This design was run with a modified .lib file in place of the original IHP SG13G2 PDK's. Gate delays, capacitances and power were changed (see the excerpt below), so these are not the results of the original IHP SG13G2. The PDK's .lef, .gds and wire RC files are unchanged.

`src/rtl/seg7_pkg.sv`:
```
// seg7_pkg -- definitions shared by the 7-segment scanner and the stopwatch.
//   SEG_BLANK / SEG_ZERO : active-low {a..g} codes for "all off" and "0"
//   scan_state_t         : blanking / lit phase of a digit slot
//   digit_idx_t          : 2-bit digit index (0 = sec1 .. 3 = min2)
package seg7_pkg;

  localparam logic [6:0] SEG_BLANK = 7'h7F;
  localparam logic [6:0] SEG_ZERO  = 7'b0000001;

  typedef enum logic {
    ST_BLANK = 1'b0,
    ST_LIT   = 1'b1
  } scan_state_t;

  typedef logic [1:0] digit_idx_t;

  localparam digit_idx_t DIGIT_LAST = 2'd3;

  // Active-low anode pattern selecting a single digit.
  function automatic logic [3:0] anode_sel(input digit_idx_t idx);
    return ~(4'b0001 << idx);
  endfunction

endpackage

```
`src/rtl/seg7_slot_timer.sv`:
```
// seg7_slot_timer -- digit slot counter plus digit index for the scanner.
//   clk, rst    : clock, asynchronous active-low reset
//   count       : position inside the current slot, 0..SCAN_DIV-1
//   index       : digit being scanned, 0..3
//   slot_wrap   : high on the last cycle of every slot
//   frame_wrap  : high on the last cycle of the digit-3 slot
module seg7_slot_timer
  import seg7_pkg::*;
#(
  parameter int SCAN_DIV = 50_000,
  parameter int CW       = 16
) (
  input  logic          clk,
  input  logic          rst,
  output logic [CW-1:0] count,
  output digit_idx_t    index,
  output logic          slot_wrap,
  output logic          frame_wrap
);

  assign slot_wrap  = (count == CW'(SCAN_DIV - 1));
  assign frame_wrap = slot_wrap && (index == DIGIT_LAST);

  always_ff @(posedge clk or negedge rst) begin
    if (!rst) begin
      count <= '0;
      index <= '0;
    end else if (slot_wrap) begin
      count <= '0;
      index <= index + 2'd1;  // 3 rolls over to 0 naturally
    end else begin
      count <= count + 1'b1;
    end
  end

endmodule

```
`src/rtl/seg7_scan.sv`:
```
// seg7_scan -- time-multiplexed driver for a 4-digit common-anode display.
//   clk, rst            : clock, asynchronous active-low reset
//   sec1..min2          : active-low segment codes from the stopwatch
//   tick                : one-second toggle, shown on the colon (digit 2 dp)
//   hold                : freeze the displayed snapshot
//   dim                 : halve the lit part of every slot
//   seg, an, dp         : registered active-low display drive
//   frame_done          : pulse on the last cycle of the digit-3 slot
// Each slot starts with BLANK_CYC blanking cycles so the previous digit's
// segments never ghost onto the newly selected anode.
module seg7_scan
  import seg7_pkg::*;
#(
  parameter int SCAN_DIV  = 50_000,
  parameter int BLANK_CYC = 16,
  parameter int BLANK_LZ  = 1
) (
  input  logic       clk,
  input  logic       rst,
  input  logic [6:0] sec1,
  input  logic [6:0] sec2,
  input  logic [6:0] min1,
  input  logic [6:0] min2,
  input  logic       tick,
  input  logic       hold,
  input  logic       dim,
  output logic [6:0] seg,
  output logic [3:0] an,
  output logic       dp,
  output logic       frame_done
);

  localparam int CW      = $clog2(SCAN_DIV);
  // First slot count that is dark when dimming.
  localparam int DIM_END = BLANK_CYC + (SCAN_DIV - BLANK_CYC) / 2;

  logic [CW-1:0] count;
  digit_idx_t    index;
  logic          slot_wrap;
  logic          frame_wrap;

  scan_state_t   state;
  logic [6:0]    snap [4];
  logic          tick_reg;

  logic          in_window;
  logic          lz_blank;
  logic          lit;

  seg7_slot_timer #(
    .SCAN_DIV (SCAN_DIV),
    .CW       (CW)
  ) u_timer (
    .clk        (clk),
    .rst        (rst),
    .count      (count),
    .index      (index),
    .slot_wrap  (slot_wrap),
    .frame_wrap (frame_wrap)
  );

  assign frame_done = frame_wrap;

  always_comb begin
    in_window = (state == ST_LIT) && (!dim || (count < CW'(DIM_END)));
    lz_blank  = (BLANK_LZ != 0) && (index == DIGIT_LAST) && (snap[3] == SEG_ZERO);
    lit       = in_window && !lz_blank;
  end

  // State is advanced one cycle early (at BLANK_CYC-1) so that it is LIT
  // exactly while count >= BLANK_CYC; the pins then follow one cycle later.
  always_ff @(posedge clk or negedge rst) begin
    if (!rst) begin
      state    <= ST_BLANK;
      snap[0]  <= SEG_BLANK;
      snap[1]  <= SEG_BLANK;
      snap[2]  <= SEG_BLANK;
      snap[3]  <= SEG_BLANK;
      tick_reg <= 1'b0;
      seg      <= SEG_BLANK;
      an       <= 4'b1111;
      dp       <= 1'b1;
    end else begin
      tick_reg <= tick;

      case (state)
        ST_BLANK: if (count == CW'(BLANK_CYC - 1)) state <= ST_LIT;
        ST_LIT:   if (slot_wrap)                   state <= ST_BLANK;
        default:                                   state <= ST_BLANK;
      endcase

      // Capture all four digits together so a frame never mixes two readings.
      if (frame_wrap && !hold) begin
        snap[0] <= sec1;
        snap[1] <= sec2;
        snap[2] <= min1;
        snap[3] <= min2;
      end

      if (lit) begin
        seg <= snap[index];
        an  <= anode_sel(index);
        dp  <= !((index == 2'd2) && tick_reg);
      end else begin
        seg <= SEG_BLANK;
        an  <= 4'b1111;
        dp  <= 1'b1;
      end
    end
  end

endmodule

```
`config.mk`:
```
export PLATFORM = ihp-sg13g2
export DESIGN_NAME = seg7_scan
export DESIGN_NICKNAME = d
export VERILOG_FILES = /design/src/rtl/seg7_pkg.sv /design/src/rtl/seg7_slot_timer.sv /design/src/rtl/seg7_scan.sv
export SDC_FILE = /design/constraint.sdc
export NUM_CORES = 1
export LEC_CHECK = 0
export BUFFER_PORTS_ARGS = -buffer_cell sg13g2_buf_4
export CAP_MARGIN = 20
export CORE_ASPECT_RATIO = 0.7
export CORE_MARGIN = 35
export CORE_UTILIZATION = 45
export DETAILED_ROUTE_END_ITERATION = 12
export LIB_FILES = /design/modified/sg13g2_stdcell_typ_1p20V_25C.lib
export MAX_ROUTING_LAYER = Metal4
export PLACE_DENSITY = 0.77
export SLEW_MARGIN = 20
export SYNTH_ARGS = -nofsm -noshare
export SYNTH_HDL_FRONTEND = slang
export SYNTH_SLANG_ARGS = --single-unit
```
`constraint.sdc`:
```
create_clock -name clk -period 4.2 [get_ports clk]
set_input_delay 0.63 -clock clk [delete_from_list [all_inputs] [get_ports clk]]
set_output_delay 0.63 -clock clk [all_outputs]
set_load 0.03 [all_outputs]
```
`ihp-sg13g2_excerpts/config.mk`:
```
# From ihp-sg13g2/config.mk (excerpt)
# The design's config.mk overrides what is set with ?=.
export DONT_USE_CELLS += \
sg13g2_lgcp_1 \
sg13g2_sighold \
sg13g2_slgcp_1 \
sg13g2_dfrbp_2
export CORE_MARGIN ?= 17.5
export PLACE_DENSITY ?= 0.65
export MIN_ROUTING_LAYER    ?= Metal2
export MAX_ROUTING_LAYER    ?= Metal5
```
`ihp-sg13g2_excerpts/tech.lef`:
```
# From ihp-sg13g2/lef/sg13g2_tech.lef (excerpt)
LAYER Metal2
  TYPE ROUTING ;
  DIRECTION VERTICAL ;
  PITCH 0.48 ;
  WIDTH 0.20 ;
END Metal2
LAYER Metal3
  TYPE ROUTING ;
  DIRECTION HORIZONTAL ;
  PITCH 0.42 ;
  WIDTH 0.20 ;
END Metal3
LAYER Metal4
  TYPE ROUTING ;
  DIRECTION VERTICAL ;
  PITCH 0.48 ;
  WIDTH 0.20 ;
END Metal4
LAYER Metal5
  TYPE ROUTING ;
  DIRECTION HORIZONTAL ;
  PITCH 0.42 ;
  WIDTH 0.20 ;
END Metal5
# From ihp-sg13g2/lef/sg13g2_stdcell.lef (excerpt)
SITE CoreSite
  CLASS CORE ;
  SIZE 0.48 BY 3.78 ;
END CoreSite
```
`ihp-sg13g2_excerpts/setRC.tcl`:
```
# From ihp-sg13g2/setRC.tcl (excerpt)
# kohm/um and pF/um, for estimates until the routed wires are extracted.
set_layer_rc -layer Metal2 -resistance 2.53519E-03 -capacitance 1.69121E-04
set_layer_rc -layer Metal3 -resistance 1.54329E-03 -capacitance 1.82832E-04
set_layer_rc -layer Metal4 -resistance 6.31424E-04 -capacitance 1.66454E-04
set_layer_rc -layer Metal5 -resistance 6.84051E-04 -capacitance 8.57431E-05
set_wire_rc -signal -resistance 2.07259E-03 -capacitance 1.73072E-04
set_wire_rc -clock -resistance 2.48603E-03 -capacitance 1.44812E-04
```
`ihp-sg13g2_excerpts/modified/cells.lib`:
```
/* Modified .lib (not the original IHP SG13G2 values) */
/* An excerpt, not the whole library; the values are the modified ones that the flow read. Cells:
   for some kinds of gate, the type with the most total area after synthesis of the first run. It
   also covers part of the worst setup path after layout of the first run. Some of that path's arcs
   have their delay table, with only the index points near the path's slews and loads. Where several
   tables fit an arc's edges, the slowest sets its delay; tables that set no delay on this path are
   left out. Further tables are examples, with their first few index points only. Everything else is
   left out. */
/* /design/modified/sg13g2_stdcell_typ_1p20V_25C.lib (modified) */
library (sg13g2_stdcell_typ_1p20V_25C) {
  delay_model : table_lookup;
  capacitive_load_unit (1,pf);
  leakage_power_unit : "1pW";
  time_unit : "1ns";
  voltage_unit : "1V";
  nom_voltage : 1.2;
  power_lut_template (POWER_7x7ds1) {
    variable_1 : input_transition_time;
    variable_2 : total_output_net_capacitance;
  }
  lu_table_template (TIMING_DELAY_7x7ds1) {
    variable_1 : input_net_transition;
    variable_2 : total_output_net_capacitance;
  }
  power_lut_template (passive_POWER_7x1ds1) {
    variable_1 : input_transition_time;
  }
  cell (sg13g2_a21oi_1) {
    area : 9.072;
    cell_leakage_power : 62.9624;
    pin (Y) {
      direction : "output";
      function : "!((A1*A2)+B1)";
      max_capacitance : 0.3;
      timing () {
        related_pin : "A1";
        timing_sense : negative_unate;
        timing_type : combinational;
        cell_rise (TIMING_DELAY_7x7ds1) {
          index_1 ("0.0186, 0.0966, 0.174");
          index_2 ("0.001, 0.0234");
          values ( \
            "0.0656743, 0.250184", \
            "0.101707, 0.295627", \
            "0.121431, 0.333833" \
          );
        }
      }
    }
    pin (A1) {
      direction : "input";
      capacitance : 0.00235086;
    }
    pin (A2) {
      direction : "input";
      capacitance : 0.0023786;
    }
    pin (B1) {
      direction : "input";
      capacitance : 0.00224507;
    }
  }
  cell (sg13g2_and2_1) {
    area : 9.072;
    cell_leakage_power : 112.84;
    pin (X) {
      direction : "output";
      function : "(A*B)";
      max_capacitance : 0.3;
    }
    pin (A) {
      direction : "input";
      capacitance : 0.00236458;
    }
    pin (B) {
      direction : "input";
      capacitance : 0.00235859;
    }
  }
  cell (sg13g2_and4_1) {
    area : 14.5152;
    pin (X) {
      direction : "output";
      function : "(A*B*C*D)";
      max_capacitance : 0.3;
      timing () {
        related_pin : "B";
        timing_sense : positive_unate;
        timing_type : combinational;
        cell_rise (TIMING_DELAY_7x7ds1) {
          index_1 ("0.0966, 0.174, 0.3294");
          index_2 ("0.0234, 0.039, 0.0648");
          values ( \
            "0.363223, 0.431834, 0.541456", \
            "0.400935, 0.469826, 0.579686", \
            "0.460547, 0.529968, 0.640436" \
          );
        }
      }
    }
    pin (A) {
      direction : "input";
      capacitance : 0.00220389;
    }
    pin (B) {
      direction : "input";
      capacitance : 0.00232108;
    }
    pin (C) {
      direction : "input";
      capacitance : 0.00231681;
    }
    pin (D) {
      direction : "input";
      capacitance : 0.00232421;
    }
  }
  cell (sg13g2_buf_1) {
    area : 7.2576;
    pin (X) {
      direction : "output";
      function : "A";
      max_capacitance : 0.3;
      timing () {
        related_pin : "A";
        timing_sense : positive_unate;
        timing_type : combinational;
        cell_rise (TIMING_DELAY_7x7ds1) {
          index_1 ("0.0186, 0.0966, 0.174, 0.3294, 0.6408");
          index_2 ("0.0234, 0.039, 0.0648, 0.108");
          values ( \
            "0.0957114, 0.13188, 0.19158, 0.291304", \
            "0.123859, 0.160086, 0.219693, 0.31957", \
            "0.141747, 0.177905, 0.237612, 0.337355", \
            "0.168244, 0.204334, 0.263772, 0.363398", \
            "0.206677, 0.242457, 0.301819, 0.401075" \
          );
        }
      }
    }
    pin (A) {
      direction : "input";
      capacitance : 0.00158437;
    }
  }
  cell (sg13g2_buf_16) {
    area : 45.36;
    cell_leakage_power : 955.919;
    pin (X) {
      direction : "output";
      function : "A";
      max_capacitance : 4.8;
    }
    pin (A) {
      direction : "input";
      capacitance : 0.0119349;
    }
  }
  cell (sg13g2_dfrbpq_1) {
    area : 48.9888;
    cell_leakage_power : 500.306;
    pin (Q) {
      direction : "output";
      function : "IQ";
      max_capacitance : 0.3;
      timing () {
        related_pin : "CLK";
        timing_sense : non_unate;
        timing_type : rising_edge;
        cell_rise (TIMING_DELAY_7x7ds1) {
          index_1 ("0.0186, 0.0966, 0.174");
          index_2 ("0.0234, 0.039");
          values ( \
            "0.288023, 0.344334", \
            "0.337613, 0.394074", \
            "0.370825, 0.427272" \
          );
        }
      }
    }
    pin (CLK) {
      direction : "input";
      capacitance : 0.00243732;
      internal_power () {
        rise_power (passive_POWER_7x1ds1) {
          index_1 ("0.0186, 0.0966, 0.174");
          values ( \
            "0.00872697, 0.0084218, 0.00844265" \
          );
        }
      }
    }
    pin (D) {
      direction : "input";
      capacitance : 0.00124927;
    }
    pin (RESET_B) {
      direction : "input";
      capacitance : 0.00447626;
    }
    ff (IQ,IQN) {
      clear : "RESET_B'";
      clocked_on : "CLK";
      next_state : "D";
    }
  }
  cell (sg13g2_inv_1) {
    area : 5.4432;
    cell_leakage_power : 42.2121;
    pin (Y) {
      direction : "output";
      function : "!(A)";
      max_capacitance : 0.3;
      timing () {
        related_pin : "A";
        timing_sense : negative_unate;
        timing_type : combinational;
        cell_rise (TIMING_DELAY_7x7ds1) {
          index_1 ("0.0186, 0.0966");
          index_2 ("0.001, 0.0234");
          values ( \
            "0.0187139, 0.0772562", \
            "0.0362484, 0.115915" \
          );
        }
      }
      internal_power () {
        related_pin : "A";
        rise_power (POWER_7x7ds1) {
          index_1 ("0.0186, 0.0966");
          index_2 ("0.001, 0.0234, 0.039");
          values ( \
            "0.00151837, 0.00195253, 0.00194656", \
            "0.00151792, 0.00171085, 0.00178751" \
          );
        }
      }
    }
    pin (A) {
      direction : "input";
      capacitance : 0.0030395;
    }
  }
  cell (sg13g2_mux2_1) {
    area : 18.144;
    cell_leakage_power : 184.754;
    pin (X) {
      direction : "output";
      function : "(!S*A0)+(S*A1)";
      max_capacitance : 0.3;
      internal_power () {
        related_pin : "S";
        rise_power (POWER_7x7ds1) {
          index_1 ("0.0186, 0.0966");
          index_2 ("0.001, 0.0234");
          values ( \
            "0.0107106, 0.0111597", \
            "0.0106028, 0.0110291" \
          );
        }
      }
    }
    pin (A0) {
      direction : "input";
      capacitance : 0.00225225;
    }
    pin (A1) {
      direction : "input";
      capacitance : 0.00233653;
    }
    pin (S) {
      direction : "input";
      capacitance : 0.00409075;
    }
  }
  cell (sg13g2_mux2_2) {
    area : 19.9584;
    pin (X) {
      direction : "output";
      function : "(!S*A0)+(S*A1)";
      max_capacitance : 0.6;
      timing () {
        related_pin : "S";
        timing_sense : negative_unate;
        timing_type : combinational;
        when : "(A0 * !A1)";
        cell_fall (TIMING_DELAY_7x7ds1) {
          index_1 ("0.0966, 0.174");
          index_2 ("0.001, 0.0468, 0.078");
          values ( \
            "0.224248, 0.315709, 0.359603", \
            "0.248964, 0.3402, 0.384288" \
          );
        }
      }
    }
    pin (A0) {
      direction : "input";
      capacitance : 0.00224538;
    }
    pin (A1) {
      direction : "input";
      capacitance : 0.00232897;
    }
    pin (S) {
      direction : "input";
      capacitance : 0.00408417;
    }
  }
  cell (sg13g2_nand2_1) {
    area : 7.2576;
    cell_leakage_power : 57.6844;
    pin (Y) {
      direction : "output";
      function : "!(A*B)";
      max_capacitance : 0.3;
    }
    pin (A) {
      direction : "input";
      capacitance : 0.00227988;
    }
    pin (B) {
      direction : "input";
      capacitance : 0.00235271;
    }
  }
  cell (sg13g2_nand3b_1) {
    area : 12.7008;
    pin (Y) {
      direction : "output";
      function : "!(!A_N*B*C)";
      max_capacitance : 0.3;
      timing () {
        related_pin : "B";
        timing_sense : negative_unate;
        timing_type : combinational;
        cell_fall (TIMING_DELAY_7x7ds1) {
          index_1 ("0.0966, 0.174, 0.3294, 0.6408");
          index_2 ("0.001, 0.0234");
          values ( \
            "0.106147, 0.29598", \
            "0.128401, 0.336722", \
            "0.158886, 0.407043", \
            "0.201392, 0.520828" \
          );
        }
      }
    }
    pin (A_N) {
      direction : "input";
      capacitance : 0.00175582;
    }
    pin (B) {
      direction : "input";
      capacitance : 0.00234874;
    }
    pin (C) {
      direction : "input";
      capacitance : 0.00236197;
    }
  }
  cell (sg13g2_nor4_1) {
    area : 10.8864;
    cell_leakage_power : 94.7737;
    pin (Y) {
      direction : "output";
      function : "!(A+B+C+D)";
      max_capacitance : 0.3;
    }
    pin (A) {
      direction : "input";
      capacitance : 0.00221019;
    }
    pin (B) {
      direction : "input";
      capacitance : 0.00222222;
    }
    pin (C) {
      direction : "input";
      capacitance : 0.00219952;
    }
    pin (D) {
      direction : "input";
      capacitance : 0.00209612;
    }
  }
  cell (sg13g2_nor4_2) {
    area : 21.7728;
    pin (Y) {
      direction : "output";
      function : "!(A+B+C+D)";
      max_capacitance : 0.6;
      timing () {
        related_pin : "D";
        timing_sense : negative_unate;
        timing_type : combinational;
        cell_rise (TIMING_DELAY_7x7ds1) {
          index_1 ("0.0966, 0.174, 0.3294, 0.6408");
          index_2 ("0.001, 0.0468");
          values ( \
            "0.100383, 0.424016", \
            "0.121116, 0.45569", \
            "0.150114, 0.522452", \
            "0.192677, 0.641816" \
          );
        }
      }
    }
    pin (A) {
      direction : "input";
      capacitance : 0.00426157;
    }
    pin (B) {
      direction : "input";
      capacitance : 0.0042307;
    }
    pin (C) {
      direction : "input";
      capacitance : 0.00419732;
    }
    pin (D) {
      direction : "input";
      capacitance : 0.00409514;
    }
  }
  cell (sg13g2_o21ai_1) {
    area : 9.072;
    cell_leakage_power : 126.64;
    pin (Y) {
      direction : "output";
      function : "!((A1+A2)*B1)";
      max_capacitance : 0.3;
      timing () {
        related_pin : "A1";
        timing_sense : negative_unate;
        timing_type : combinational;
        cell_rise (TIMING_DELAY_7x7ds1) {
          index_1 ("0.0186, 0.0966, 0.174");
          index_2 ("0.001, 0.0234, 0.039");
          values ( \
            "0.102936, 0.344386, 0.509715", \
            "0.146836, 0.394289, 0.560055", \
            "0.175381, 0.436998, 0.60337" \
          );
        }
      }
    }
    pin (A1) {
      direction : "input";
      capacitance : 0.00276467;
    }
    pin (A2) {
      direction : "input";
      capacitance : 0.00273929;
    }
    pin (B1) {
      direction : "input";
      capacitance : 0.0026319;
    }
  }
  cell (sg13g2_or4_1) {
    area : 14.5152;
    cell_leakage_power : 107.975;
    pin (X) {
      direction : "output";
      function : "(A+B+C+D)";
      max_capacitance : 0.3;
      timing () {
        related_pin : "A";
        timing_sense : positive_unate;
        timing_type : combinational;
        cell_rise (TIMING_DELAY_7x7ds1) {
          index_1 ("0.0186, 0.0966");
          index_2 ("0.001, 0.0234");
          values ( \
            "0.0682255, 0.138563", \
            "0.111736, 0.181919" \
          );
        }
      }
    }
    pin (A) {
      direction : "input";
      capacitance : 0.00201852;
    }
    pin (B) {
      direction : "input";
      capacitance : 0.00194778;
    }
    pin (C) {
      direction : "input";
      capacitance : 0.00192222;
    }
    pin (D) {
      direction : "input";
      capacitance : 0.00185819;
    }
  }
  cell (sg13g2_xnor2_1) {
    area : 14.5152;
    cell_leakage_power : 126.599;
    pin (Y) {
      direction : "output";
      function : "!(A^B)";
      max_capacitance : 0.3;
      timing () {
        related_pin : "A";
        timing_sense : non_unate;
        timing_type : combinational;
        cell_rise (TIMING_DELAY_7x7ds1) {
          index_1 ("0.0186, 0.0966");
          index_2 ("0.001, 0.0234");
          values ( \
            "0.0522203, 0.178958", \
            "0.0786603, 0.20984" \
          );
        }
      }
    }
    pin (A) {
      direction : "input";
      capacitance : 0.00567801;
    }
    pin (B) {
      direction : "input";
      capacitance : 0.00513919;
    }
  }
}
```
(results with the modified .lib)
Word-level counts from Yosys, hierarchy flattened --
Index checks and enable logic that the tools add are counted.
Word-level totals: output and inout bits 13, bits in registers 60, bits of input ports 33, logic and storage cells 45
Operators by class: reduce and logical (&&, ||, !) cells 11, shifts and indexed selects 1, add/sub/neg operators 2, multiplexer cells 10, magnitude comparators 2, equality and inequality tests 5, bitwise operators 3
Operators with widths (count):
- $mux W7 | 3
- $add A16 B1 Y16 const B | 1
- $eq A16 B16 Y1 const B | 1
- $eq A16 B4 Y1 const B | 1
- $lt A16 B15 Y1 const B | 1
- $mux W16 | 1
- $bmux W7 S2 | 1
- $eq A7 B1 Y1 const B | 1
- $logic_and A1 B1 Y1 | 6
- $eq A2 B2 Y1 const B | 2
- $logic_not A1 Y1 | 4
- $mux W4 | 1
- $not A4 Y4 | 1
- $shl A1 B2 Y4 const A | 1
- $ge A3 B3 Y1 const B | 1
- $mux W1 | 3
- $not A2 Y3 | 1
- $add A2 B1 Y2 const B | 1
- $pmux W1 S2 | 1
- $logic_or A1 B1 Y1 | 1
- $not A1 Y1 | 1

Longest topological paths before layout --
Gate-level depths: netlist of the first run.
word-level depth 5, depth in mapped cells 7, mapped depth without buffers 4

Cells and area by module --
From an unflattened synthesis of the first run, not the netlist that was laid out.
Unflattened totals: cell total of the unflattened synthesis 251, area, all modules 4895.2 um^2
By module, submodules not included:
- seg7_scan | times used 1, area each 3334.8 um^2, cells each 170, seq. area each 2057.5 um^2
- seg7_slot_timer | times used 1, area each 1560.4 um^2, cells each 81, seq. area each 881.8 um^2

Worst setup path before layout of the first run --
Ideal clock, no wire load.
kind reg-to-output, from register u_timer.count[6], to output frame_done, required time 3.570 ns, path buffers 1, cell stages (with the launch flop) 5, arrival 1.292 ns, slack 2.278 ns, cells stage by stage dfrbpq_1 buf_16 and3_1 nand4_1 nor4_1
On the way: cells in the longest elaborated chain, start to end 2
Ends and longest elaborated chain:
- from (decl) | RTL line seg7_slot_timer.sv:15 | output logic [CW-1:0] count,
- from (signal assigned) | RTL line seg7_slot_timer.sv:32 | count <= count + 1'b1;
- $eq A16 B16 Y1 | RTL line seg7_slot_timer.sv:21 | assign slot_wrap = (count == CW'(SCAN_DIV - 1));
- $logic_and A1 B1 Y1 | RTL line seg7_slot_timer.sv:22 | assign frame_wrap = slot_wrap && (index == DIGIT_LAST);
- to (decl) | RTL line seg7_scan.sv:30 | output logic frame_done
Every way passes these cells.

Worst setup path after layout of the first run --
from register u_timer.count[0], to register snap[8] in the netlist's numbering
On the way: cells in the longest elaborated chain, start to end 3
Ends and longest elaborated chain:
- $eq A16 B16 Y1 | RTL line seg7_slot_timer.sv:21
- $logic_and A1 B1 Y1 | RTL line seg7_slot_timer.sv:22
- $logic_and A1 B1 Y1 | RTL line seg7_scan.sv:93 | if (frame_wrap && !hold) begin
- to (decl) | RTL line seg7_scan.sv:43 | logic [6:0] snap [4];
Every way passes these cells. A chain may end at the register's enable or synchronous reset.

Cells and area after synthesis of the first run, for the excerpt's cell types --
Cells by type:
- dfrbpq_1 | count 60, total area 2939.3 um^2
- mux2_1 | count 20, total area 362.9 um^2
- inv_1 | count 45, total area 244.9 um^2
- xnor2_1 | count 12, total area 174.2 um^2
- mux2_2 | count 8, total area 159.7 um^2
- buf_16 | count 3, total area 136.1 um^2
- nand2_1 | count 17, total area 123.4 um^2
- nor4_1 | count 10, total area 108.9 um^2
- buf_1 | count 6, total area 43.5 um^2
- nor4_2 | count 1, total area 21.8 um^2
- a21oi_1 | count 2, total area 18.1 um^2
- and2_1 | count 2, total area 18.1 um^2
- o21ai_1 | count 2, total area 18.1 um^2
- and4_1 | count 1, total area 14.5 um^2
- or4_1 | count 1, total area 14.5 um^2
- nand3b_1 | count 1, total area 12.7 um^2
- other types (14) | count 53, total area 738.5 um^2
- all cells | count 244, total area 5149.3 um^2

Cell delays on the worst setup path of the routed design of the first run --
With extracted wires. A load is pins plus wire; the timer also models wire resistance, so a delay can differ from the table's value at that load.
Start of the path: kind reg-to-reg, launch clock arrival 0.2298 ns
Arc by arc:
- dfrbpq_1 | pins CLK->Q, edge in and out rise->rise, input wire delay 0.0000 ns, input slew 0.0228 ns, fanout 6, load 0.0268 pF, arc delay 0.3028 ns
- and4_1 | pins B->X, edge in and out rise->rise, input wire delay 0.0002 ns, input slew 0.1488 ns, fanout 6, load 0.0250 pF, arc delay 0.3958 ns
- nand3b_1 | pins B->Y, edge in and out rise->fall, input wire delay 0.0002 ns, input slew 0.1815 ns, fanout 4, load 0.0153 pF, arc delay 0.2638 ns
- nor4_2 | pins D->Y, edge in and out fall->rise, input wire delay 0.0001 ns, input slew 0.2121 ns, fanout 8, load 0.0439 pF, arc delay 0.4496 ns
- buf_1 | pins A->X, edge in and out rise->rise, input wire delay 0.0012 ns, input slew 0.4975 ns, fanout 8, load 0.0443 pF, arc delay 0.2368 ns
- buf_1 | pins A->X, edge in and out rise->rise, input wire delay 0.0006 ns, input slew 0.1552 ns, fanout 6, load 0.0334 pF, arc delay 0.1602 ns
- mux2_2 | pins S->X, edge in and out rise->fall, input wire delay 0.0003 ns, input slew 0.1178 ns, fanout 1, load 0.0029 pF, arc delay 0.2347 ns
At the end point: arrival 2.2760 ns, required time 4.2728 ns, slack 1.9968 ns

(results with the modified .lib)
==> impl_metrics.env, run 1 <==
export IMPL_drc=0
export IMPL_first_iter_violations=70
export IMPL_slowest_stage="nor4_2"
export IMPL_cp_startpoint="u_timer.count[0]$_DFF_PN0_"
export IMPL_hold_worst_slack_ps=361
export IMPL_min_from="u_timer.count[3]$_DFF_PN0_"
export IMPL_tightest_slew_ps=498
export IMPL_cts_sinks=60
export IMPL_n_antenna_cell=0
export IMPL_cts_tree="built"
export IMPL_rr_worst_depth=6
export IMPL_die_area_mm2=0.0316
export IMPL_ys_seq_area_share_pct=57.1
export IMPL_final_common_cell="dfrbpq_1"
export IMPL_wirelength_um=8830
export IMPL_start_util_pct=48.5
export IMPL_nets=345
export IMPL_finalHoldViolCount=0
export IMPL_ys_flop_type="dfrbpq_1"
export IMPL_yosysWarnings=1
export IMPL_gr_total_overflow=0
export IMPL_grt_pass1_wl_um=13500
export IMPL_totalNegativeSetupSlack_ps=0
export IMPL_status="finished, violations left"
export IMPL_violations="fanout limit"
export IMPL_htree_levels=4
export IMPL_end_kind="register"
export IMPL_pin_count=46
export IMPL_gr_max_usage_layer="Metal2"
export IMPL_io_buffers=45
export IMPL_die_x_um=198
export IMPL_cts_buffer_depth=2
export IMPL_mostFrequentLayoutCells="60 x dfrbpq_1, 50 x buf_4, 45 x inv_1"
export IMPL_worstHoldEndpoint="u_timer.count[3]$_DFF_PN0_"
export IMPL_r2r_start="u_timer.count[0]$_DFF_PN0_"
export IMPL_place_congestion=0.626
export IMPL_antenna_found_initial=0
export IMPL_place_ws_ps=2030
export IMPL_netlist_instances=244
export IMPL_cts_setup_buffers=0
export IMPL_grt_pass1_vias=2064
export IMPL_first_pass_iters=4
export IMPL_fmax_mhz=454
export IMPL_top_regs="snap: 28 flops, u_timer.count: 16 flops, seg: 7 flops"
export IMPL_yosysUniqueCellTypes=30
export IMPL_drv_fanout=1
export IMPL_core_mm2=0.0106
export IMPL_use_metal2_pct=8.49
export IMPL_via_count=1806
export IMPL_peakVddDrop_uv=2470
export IMPL_rsz0062_at_grt="no"
export IMPL_max_stage_delay_ps=450
export IMPL_period_share_pct=52.5
export IMPL_crit_top_cell="buf_1"
export IMPL_cts_root_buffer="buf_4"
export IMPL_cp_max_fo=8
export IMPL_cts_resized=0
export IMPL_instances_no_fill=314
export IMPL_reg2reg_slack_ps=2000
export IMPL_syn_mean_instance_area_um2=21.1
export IMPL_synth_fp_nets=277
export IMPL_worst_setup_path_start_kind="register"
export IMPL_hold_buffers=0
export IMPL_critPathRequiredTime_ps=4270
export IMPL_tap_cells=0
export IMPL_drive_above_1_share_pct=24.2
export IMPL_ant_nets=0
export IMPL_clk_pin_slew_ps=20
export IMPL_slew_viol_final=0
export IMPL_power_density_mw_per_mm2=199
export IMPL_hold_path_class="register to register"
export IMPL_postLayoutCellArea_mm2=0.00614
export IMPL_min_path_cells=1
export IMPL_cap_viol_max_count=0
export IMPL_rr_endpoint="snap[8]$_DFFE_PN1P_"
export IMPL_numPlacedInstances=293
export IMPL_post_dp_cell_area_mm2=0.00569
export IMPL_grt_start_max_net_pins=17
export IMPL_worst_clock_skew_ps=2.51
export IMPL_setup_violations=0
export IMPL_synth_area_mm2=0.00515
export IMPL_hpwl_um=7070
export IMPL_critical_path_class="register to register"
export IMPL_clk_insertion_delay_late_ps=230
export IMPL_setup_slack_ps=2000
export IMPL_area_growth_syn_to_layout_pct=19.2
export IMPL_grt_util_metal3_pct=7.09
export IMPL_slew_headroom_pct=80.2
export IMPL_grt_use_total_pct=5.34
export IMPL_period_minus_slack_ps=2200
export IMPL_fillCellCount=541
export IMPL_largest_register="snap"
export IMPL_wl_per_cell_um=28.1
export IMPL_leakage_nw=238
export IMPL_cp_arrival_ps=2280
export IMPL_crit_path_cell_trace="and4_1 > nand3b_1 > nor4_2 > buf_1 > buf_1 > mux2_2"
export IMPL_rows=22
export IMPL_via_per_inst=5.75
export IMPL_largest_reg_flops=28
export IMPL_cts_buffers=17
export IMPL_die_h_um=160
export IMPL_grtUsagemetal4_pct=0
export IMPL_ys_ff_latch=60
power by group:
group | internal [mW] | switching [mW]
clock | 0.406 | 0.137
sequential | 0.619 | 0.00512
combinational | 0.0363 | 0.0187
total | 1.06 | 0.161
synth_stat cells (3+ instances only):
master | instances | area, um2
inv_1 | 45 | 245
nor4_1 | 10 | 109
mux4_1 | 7 | 267
nand3_1 | 4 | 36.3
mux2_1 | 20 | 363
dfrbpq_1 | 60 | 2940
xnor2_1 | 12 | 174
nand4_1 | 7 | 76.2
nor2_1 | 8 | 58.1
buf_1 | 6 | 43.5
nor3_1 | 11 | 99.8
xor2_1 | 5 | 72.6
nand2_1 | 17 | 123
buf_16 | 3 | 136
mux2_2 | 8 | 160
area by class of cell:
class / instances / area (um2) / area share [%]
flip-flops and latches: 60 / 2940 / 47.9
multi-input cells: 126 / 1730 / 28.2
repair buffers: 62 / 777 / 12.6
clock buffers: 21 / 450 / 7.33
inverters: 45 / 245 / 3.99
metrics by stage:
stage	util (%)	total power, mW
final	57.8	1.22
after global routing	57.8	1.25
after CTS	57.8	1.23
after detailed placement	53.6	0.685
after global placement	53.6	0.683
after floorplan	-	0.646
cells by family (layout without fill, tap and decap cells):
| group | count (synthesis) | after routing | share of synthesized area, % |
|---|---|---|---|
| compound gates | 4 | 4 | 0.705 |
| xor+xnor | 17 | 17 | 4.79 |
| buf+inv | 58 | 128 | 9.34 |
| flops | 60 | 60 | 57.1 |
| mux | 35 | 35 | 15.3 |
| simple gates | 70 | 70 | 12.8 |
critical path: cells and delay by family (launching register included):
family,cells,cell delay (ps)
and+or+nand+nor,3,1110
buffers and inverters,2,400
DFF,1,300
muxes,1,230
worst max-delay path by stage:
stage | depth (start not counted) | end | slack [ps]
2_1_floorplan | 4 | frame_done | 2280
6_report | 6 | snap[8]$_DFFE_PN1P_ | 2000
3_3_place_gp | 6 | snap[8]$_DFFE_PN1P_ | 2130
4_1_cts | 6 | snap[8]$_DFFE_PN1P_ | 2020
3_5_place_dp | 6 | snap[8]$_DFFE_PN1P_ | 2030
5_1_grt | 6 | snap[8]$_DFFE_PN1P_ | 1830
per-layer routing:
layer / wire (um) / vias to the layer above
Metal2: 4340 / 800
Metal5: 0 / -
Metal4: 28 / 0
Metal1: - / 998
Metal3: 4460 / 8
Note: power is estimated with default switching activity, not from simulation.
==> inputs of run 2 (changes only) <==
- ABC_AREA: default -> 1
- PLACE_DENSITY: 0.77 -> 0.8
- clock period: 4.2 -> 1.8 ns (I/O delays scaled with it)
(results with the modified .lib)
==> run 2 against run 1 <==
Effect of this change:
- the flow still finishes with violations (fanout limit)
- critical path depth is 3 higher
- global-route usage is 0.78 points higher
- cell count is 16% higher
- sequential cell count stayed put
- area after synthesis is 7.3% lower
- via count is 17% higher
- clock-buffer cell count stayed put
- clock skew is 0.77 ps lower
- clock power is 130% higher
- power is 130% higher
- sequential power is 130% higher
- first-iteration DRC count is 87% higher
- largest cell class unchanged
==> impl_metrics.env, run 2 <==
export IMPL_cts_setup_buffers=0
export IMPL_cpLargestDelayFamily="simple AND/OR/NAND/NOR gates"
export IMPL_via_count=2115
export IMPL_hpwl_um=7780
export IMPL_hold_path_class="primary input to register"
export IMPL_crit_top_cell="buf_1"
export IMPL_power_density_mw_per_mm2=475
export IMPL_max_stage_delay_ps=280
export IMPL_numPlacedInstances=344
export IMPL_yosysTopAreaCell="dfrbpq_1"
export IMPL_largest_register="snap"
export IMPL_cts_resized=0
export IMPL_synth_top_area_share_pct=61.6
export IMPL_io_buffers=45
export IMPL_rsz0062_at_grt="no"
export IMPL_netlist_instances=281
export IMPL_mostFrequentLayoutCells="70 x nor2_1, 60 x dfrbpq_1, 50 x buf_4"
export IMPL_die_area_mm2=0.0302
export IMPL_first_iter_violations=131
export IMPL_final_common_cell="nor2_1"
export IMPL_critPathBufInv=4
export IMPL_grt_pass1_vias=2289
export IMPL_clk_insertion_delay_late_ps=230
export IMPL_totalNegativeSetupSlack_ps=0
export IMPL_hold_buffers=0
export IMPL_yosysUniqueCellTypes=22
export IMPL_ys_seq_area_share_pct=61.6
export IMPL_n_antenna_cell=0
export IMPL_critPathRequiredTime_ps=1850
export IMPL_syn_mean_instance_area_um2=17.0
export IMPL_pin_count=46
export IMPL_end_kind="register"
export IMPL_ant_nets=0
export IMPL_drive_above_1_share_pct=20.5
export IMPL_worst_setup_path_start_kind="register"
export IMPL_synth_area_leaders="dfrbpq_1 62%, nor2_1 11%, a21oi_1 6.6%"
export IMPL_drv_fanout=1
export IMPL_via_per_inst=5.79
export IMPL_instances_no_fill=365
export IMPL_cp_max_fo=8
export IMPL_slowest_stage="dfrbpq_1"
export IMPL_wirelength_um=9570
export IMPL_grt_pass1_wl_um=14700
export IMPL_die_h_um=156
export IMPL_ys_ff_latch=60
export IMPL_cts_buffers=17
export IMPL_period_share_pct=88.4
export IMPL_leakage_nw=224
export IMPL_period_minus_slack_ps=1590
export IMPL_nets=396
export IMPL_slew_headroom_pct=90.6
export IMPL_grt_use_total_pct=6.12
export IMPL_top_regs="snap: 28 flops, u_timer.count: 16 flops, seg: 7 flops"
export IMPL_cp_arrival_ps=1650
export IMPL_slew_viol_final=0
export IMPL_power_mw=2.85
export IMPL_largest_reg_flops=28
export IMPL_cts_sinks=60
export IMPL_reg2reg_slack_ps=210
export IMPL_fillCellCount=529
export IMPL_area_growth_syn_to_layout_pct=25.6
export IMPL_core_mm2=0.0102
export IMPL_synth_fp_nets=314
export IMPL_cap_viol_max_count=0
export IMPL_synth_area_mm2=0.00478
export IMPL_violations="fanout limit"
export IMPL_ys_top_cells_by_count="70 x nor2_1, 60 x dfrbpq_1, 40 x inv_1, 35 x a21oi_1"
export IMPL_tightest_slew_ps=236
export IMPL_tap_cells=0
export IMPL_wl_per_cell_um=26.2
export IMPL_antenna_found_initial=0
export IMPL_setup_violations=0
export IMPL_fmax_mhz=629
export IMPL_first_pass_iters=4
export IMPL_place_congestion=0.632
export IMPL_peakVddDrop_uv=4220
export IMPL_crit_path_cell_trace="nor4_1 > inv_1 > nor4_2 > inv_2 > nor3_2 > buf_1 > buf_1 > nor2_1 > a21oi_1"
export IMPL_cts_tree="built"
export IMPL_cts_root_buffer="buf_4"
export IMPL_htree_levels=4
export IMPL_worst_clock_skew_ps=1.74
export IMPL_drc=0
export IMPL_post_synth_top_count_cell="nor2_1"
export IMPL_ys_flop_type="dfrbpq_1"
export IMPL_clk_pin_slew_ps=20
export IMPL_gr_total_overflow=0
export IMPL_die_x_um=193
export IMPL_rows=22
export IMPL_status="finished, violations left"
export IMPL_critical_path_class="register to register"
export IMPL_finalHoldViolCount=0
export IMPL_yosysWarnings=1
export IMPL_cts_buffer_depth=2
export IMPL_grt_start_max_net_pins=17
export IMPL_start_util_pct=46.7
run 2: cell types whose count changed in the layout (fill, tap and decap cells not counted), moves of 4 or more:
cell / delta
a21oi_1: +33
buf_1: +7
inv_1: -5
mux2_1: -20
mux2_2: -8
mux4_1: -7
nand2_1: -11
nand2b_1: +7
nor2_1: +62
nor2b_1: +6
nor3_2: +4
xnor2_1: -6
run 2: cell type report:
class                   count  area (um2)  area share (%)
flip-flops and latches     60        2940            49.0
multi-input cells         174        1560            26.0
repair buffers             69         827            13.8
clock buffers              21         450            7.50
inverters                  41         225            3.75
run 2: cell families after synthesis:
logic type | Yosys count | synth area share [%]
xor+xnor | 8 | 2.43
buf+inv | 47 | 5.81
flops | 60 | 61.6
compound gates | 38 | 7.22
simple gates | 128 | 23.0
run 2: layer usage:
metal,up-vias,GRT usage [%],wire (um)
Metal5,-,-,0
Metal1,1117,-,-
Metal4,0,0,280
Metal3,50,7.88,4680
Metal2,948,10.0,4610
run 2: power breakdown:
part / switching (mW) / total, mW / internal (mW)
logic: 0.0508 / 0.128 / 0.0768
clock network: 0.310 / 1.26 / 0.948
registers: 0.0152 / 1.46 / 1.45
run 2: path summary, 6_finish.rpt:
kind / startpoint / to / cells past startpoint
hold / removal: tick / tick_reg$_DFF_PN0_ / 1
hold reg to reg: tick_reg$_DFF_PN0_ / dp$_DFF_PN1_ / 2
setup / recovery: u_timer.count[4]$_DFF_PN0_ / snap[18]$_DFFE_PN1P_ / 9
setup reg to reg: u_timer.count[4]$_DFF_PN0_ / snap[18]$_DFFE_PN1P_ / 9
min in group asynchronous: rst / snap[24]$_DFFE_PN1P_ / 1
max in group asynchronous: rst / an[3]$_DFF_PN1_ / 3
run 2: per-stage QoR:
step           instance area, um2  hold slack [ps]  utilization (%)  setup WS [ps]
2_1_floorplan                4780              302                -            264
3_3_place_gp                 5550              322             54.3            329
3_5_place_dp                 5550              316             54.3            224
4_1_cts                      6000              119             58.7            206
5_1_grt                      6000              102             58.7           24.7
6_report                     6000              131             58.7            209
==> inputs of run 3 (changes only) <==
- CORE_ASPECT_RATIO: 0.7 -> 0.8
(results with the modified .lib)
==> run 3 against run 2 <==
Effect of this change:
- the flow still finishes with violations (fanout limit)
- clock skew grew 2.1 ps
- non-clock buffer count rose by 2
- combinational power is essentially flat
- routed wire length fell by 3.0%
- clock-buffer cell count stayed put
- global-route usage down 0.10 points
- sequential cell count unchanged
- largest power group unchanged
==> impl_metrics.env, run 3 (synthesis results as in run 2) <==
export IMPL_worst_clock_skew_ps=3.87
export IMPL_die_area_mm2=0.0300
export IMPL_rsz0062_at_grt="no"
export IMPL_via_count=2085
export IMPL_antenna_found_initial=0
export IMPL_min_path_cells=1
export IMPL_cp_arrival_ps=1670
export IMPL_cts_tree="built"
export IMPL_wl_per_cell_um=25.3
export IMPL_gr_total_overflow=0
export IMPL_grt_start_max_net_pins=17
export IMPL_ant_nets=0
export IMPL_period_minus_slack_ps=1620
export IMPL_tightest_slew_ps=231
export IMPL_cts_setup_buffers=0
export IMPL_largest_reg_flops=28
export IMPL_postLayoutCellArea_mm2=0.00602
export IMPL_rows=23
export IMPL_drive_above_1_share_pct=21.5
export IMPL_start_util_pct=47.9
export IMPL_critical_path_class="register to register"
export IMPL_hold_path_class="primary input to register"
export IMPL_post_dp_cell_area_mm2=0.00556
export IMPL_cts_buffers=17
export IMPL_final_common_cell="nor2_1"
export IMPL_crit_path_cell_trace="nand2_2 > nor3_2 > inv_1 > nor4_2 > inv_2 > nor3_2 > buf_2 > buf_1 > nor2_1 > a21oi_1"
export IMPL_core_mm2=0.00997
export IMPL_critPathBufInv=4
export IMPL_cap_viol_max_count=0
export IMPL_nets=398
export IMPL_worst_setup_path_start_kind="register"
export IMPL_cp_max_fo=8
export IMPL_wirelength_um=9280
export IMPL_violations="fanout limit"
export IMPL_die_h_um=162
export IMPL_status="finished, violations left"
export IMPL_htree_levels=4
export IMPL_worstHoldEndpoint="tick_reg$_DFF_PN0_"
export IMPL_instances_no_fill=367
export IMPL_grt_pass1_wl_um=14500
export IMPL_grt_use_total_pct=6.02
export IMPL_area_growth_syn_to_layout_pct=26.1
export IMPL_power_density_mw_per_mm2=475
export IMPL_leakage_nw=215
export IMPL_finalHoldViolCount=0
export IMPL_period_share_pct=90.2
export IMPL_die_x_um=185
export IMPL_cpLargestDelayFamily="simple AND/OR/NAND/NOR gates"
export IMPL_crit_top_cell="nor3_2"
export IMPL_top_regs="snap: 28 flops, u_timer.count: 16 flops, seg: 7 flops"
export IMPL_slew_viol_final=0
export IMPL_tap_cells=0
export IMPL_fmax_mhz=616
export IMPL_r2r_start="u_timer.count[0]$_DFF_PN0_"
export IMPL_hpwl_um=7370
export IMPL_slew_headroom_pct=90.8
export IMPL_first_pass_iters=5
export IMPL_wl_metal4_um=169
export IMPL_power_mw=2.86
export IMPL_cts_resized=0
export IMPL_critPathRequiredTime_ps=1850
export IMPL_highest_layer="Metal4"
export IMPL_slowest_stage="dfrbpq_1"
export IMPL_io_buffers=45
export IMPL_n_antenna_cell=0
export IMPL_first_iter_violations=135
export IMPL_clk_pin_slew_ps=20
export IMPL_largest_register="snap"
export IMPL_grt_pass1_vias=2255
export IMPL_clk_insertion_delay_late_ps=230
export IMPL_totalNegativeSetupSlack_ps=0
export IMPL_mostFrequentLayoutCells="70 x nor2_1, 60 x dfrbpq_1, 50 x buf_4"
export IMPL_setup_violations=0
export IMPL_via_per_inst=5.68
export IMPL_pin_count=46
export IMPL_cts_buffer_depth=2
export IMPL_min_from="tick"
export IMPL_drc=0
export IMPL_wl_metal2_um=4370
export IMPL_max_stage_delay_ps=270
export IMPL_cts_sinks=60
export IMPL_hold_buffers=0
export IMPL_cts_root_buffer="buf_4"
export IMPL_reg2reg_slack_ps=180
export IMPL_route_metal3_wl_um=4740
export IMPL_place_congestion=0.642
export IMPL_drv_fanout=1
export IMPL_end_kind="register"
export IMPL_numPlacedInstances=344
export IMPL_peakVddDrop_uv=7110
export IMPL_rr_worst_depth=10
export IMPL_rr_endpoint="snap[2]$_DFFE_PN1P_"
## run 3: cell types whose count changed in the layout (fill, tap and decap cells not counted)
cell,delta
buf_2,+4
buf_1,-2
## run 3: worst max path at each step
stage,endpoint,from,cells past startpoint
final,snap[2]$_DFFE_PN1P_,u_timer.count[0]$_DFF_PN0_,10
after floorplan,u_timer.count[15]$_DFF_PN0_,u_timer.count[0]$_DFF_PN0_,7
after global placement,u_timer.count[14]$_DFF_PN0_,u_timer.count[0]$_DFF_PN0_,9
after CTS,u_timer.count[14]$_DFF_PN0_,u_timer.count[0]$_DFF_PN0_,9
after global routing,snap[22]$_DFFE_PN1P_,u_timer.count[0]$_DFF_PN0_,10
after detailed placement,u_timer.count[14]$_DFF_PN0_,u_timer.count[0]$_DFF_PN0_,9
## run 3: area by class of cell
| cell class | count | area [um2] |
|---|---|---|
| multi-input combinational | 174 | 1560 |
| inverter | 41 | 225 |
| sequential | 60 | 2940 |
| timing repair buffer | 71 | 849 |
| fill | 505 | 3950 |
| clock buffer | 21 | 450 |
## run 3: where the power goes
part	switching (mW)	total, mW	internal, mW
clock network	0.325	1.27	0.948
logic	0.0498	0.128	0.0778
registers	0.0140	1.46	1.45
total	0.389	2.86	2.47
## run 3: through the flow
| step | setup WS, ps | hold slack [ps] | utilization [%] |
|---|---|---|---|
| 2_1_floorplan | 264 | 302 | - |
| 3_5_place_dp | 160 | 318 | 55.7 |
| 3_3_place_gp | 244 | 309 | 55.7 |
| 4_1_cts | 146 | 123 | 60.2 |
| 6_report | 176 | 133 | 60.4 |
| 5_1_grt | 22.8 | 105 | 60.4 |
## run 3: layer usage
metal   GRT usage (%)  up-vias
Metal1              -     1120
Metal2           9.74      924
Metal3           7.85       41
Metal4              0        0
Metal5              -        -
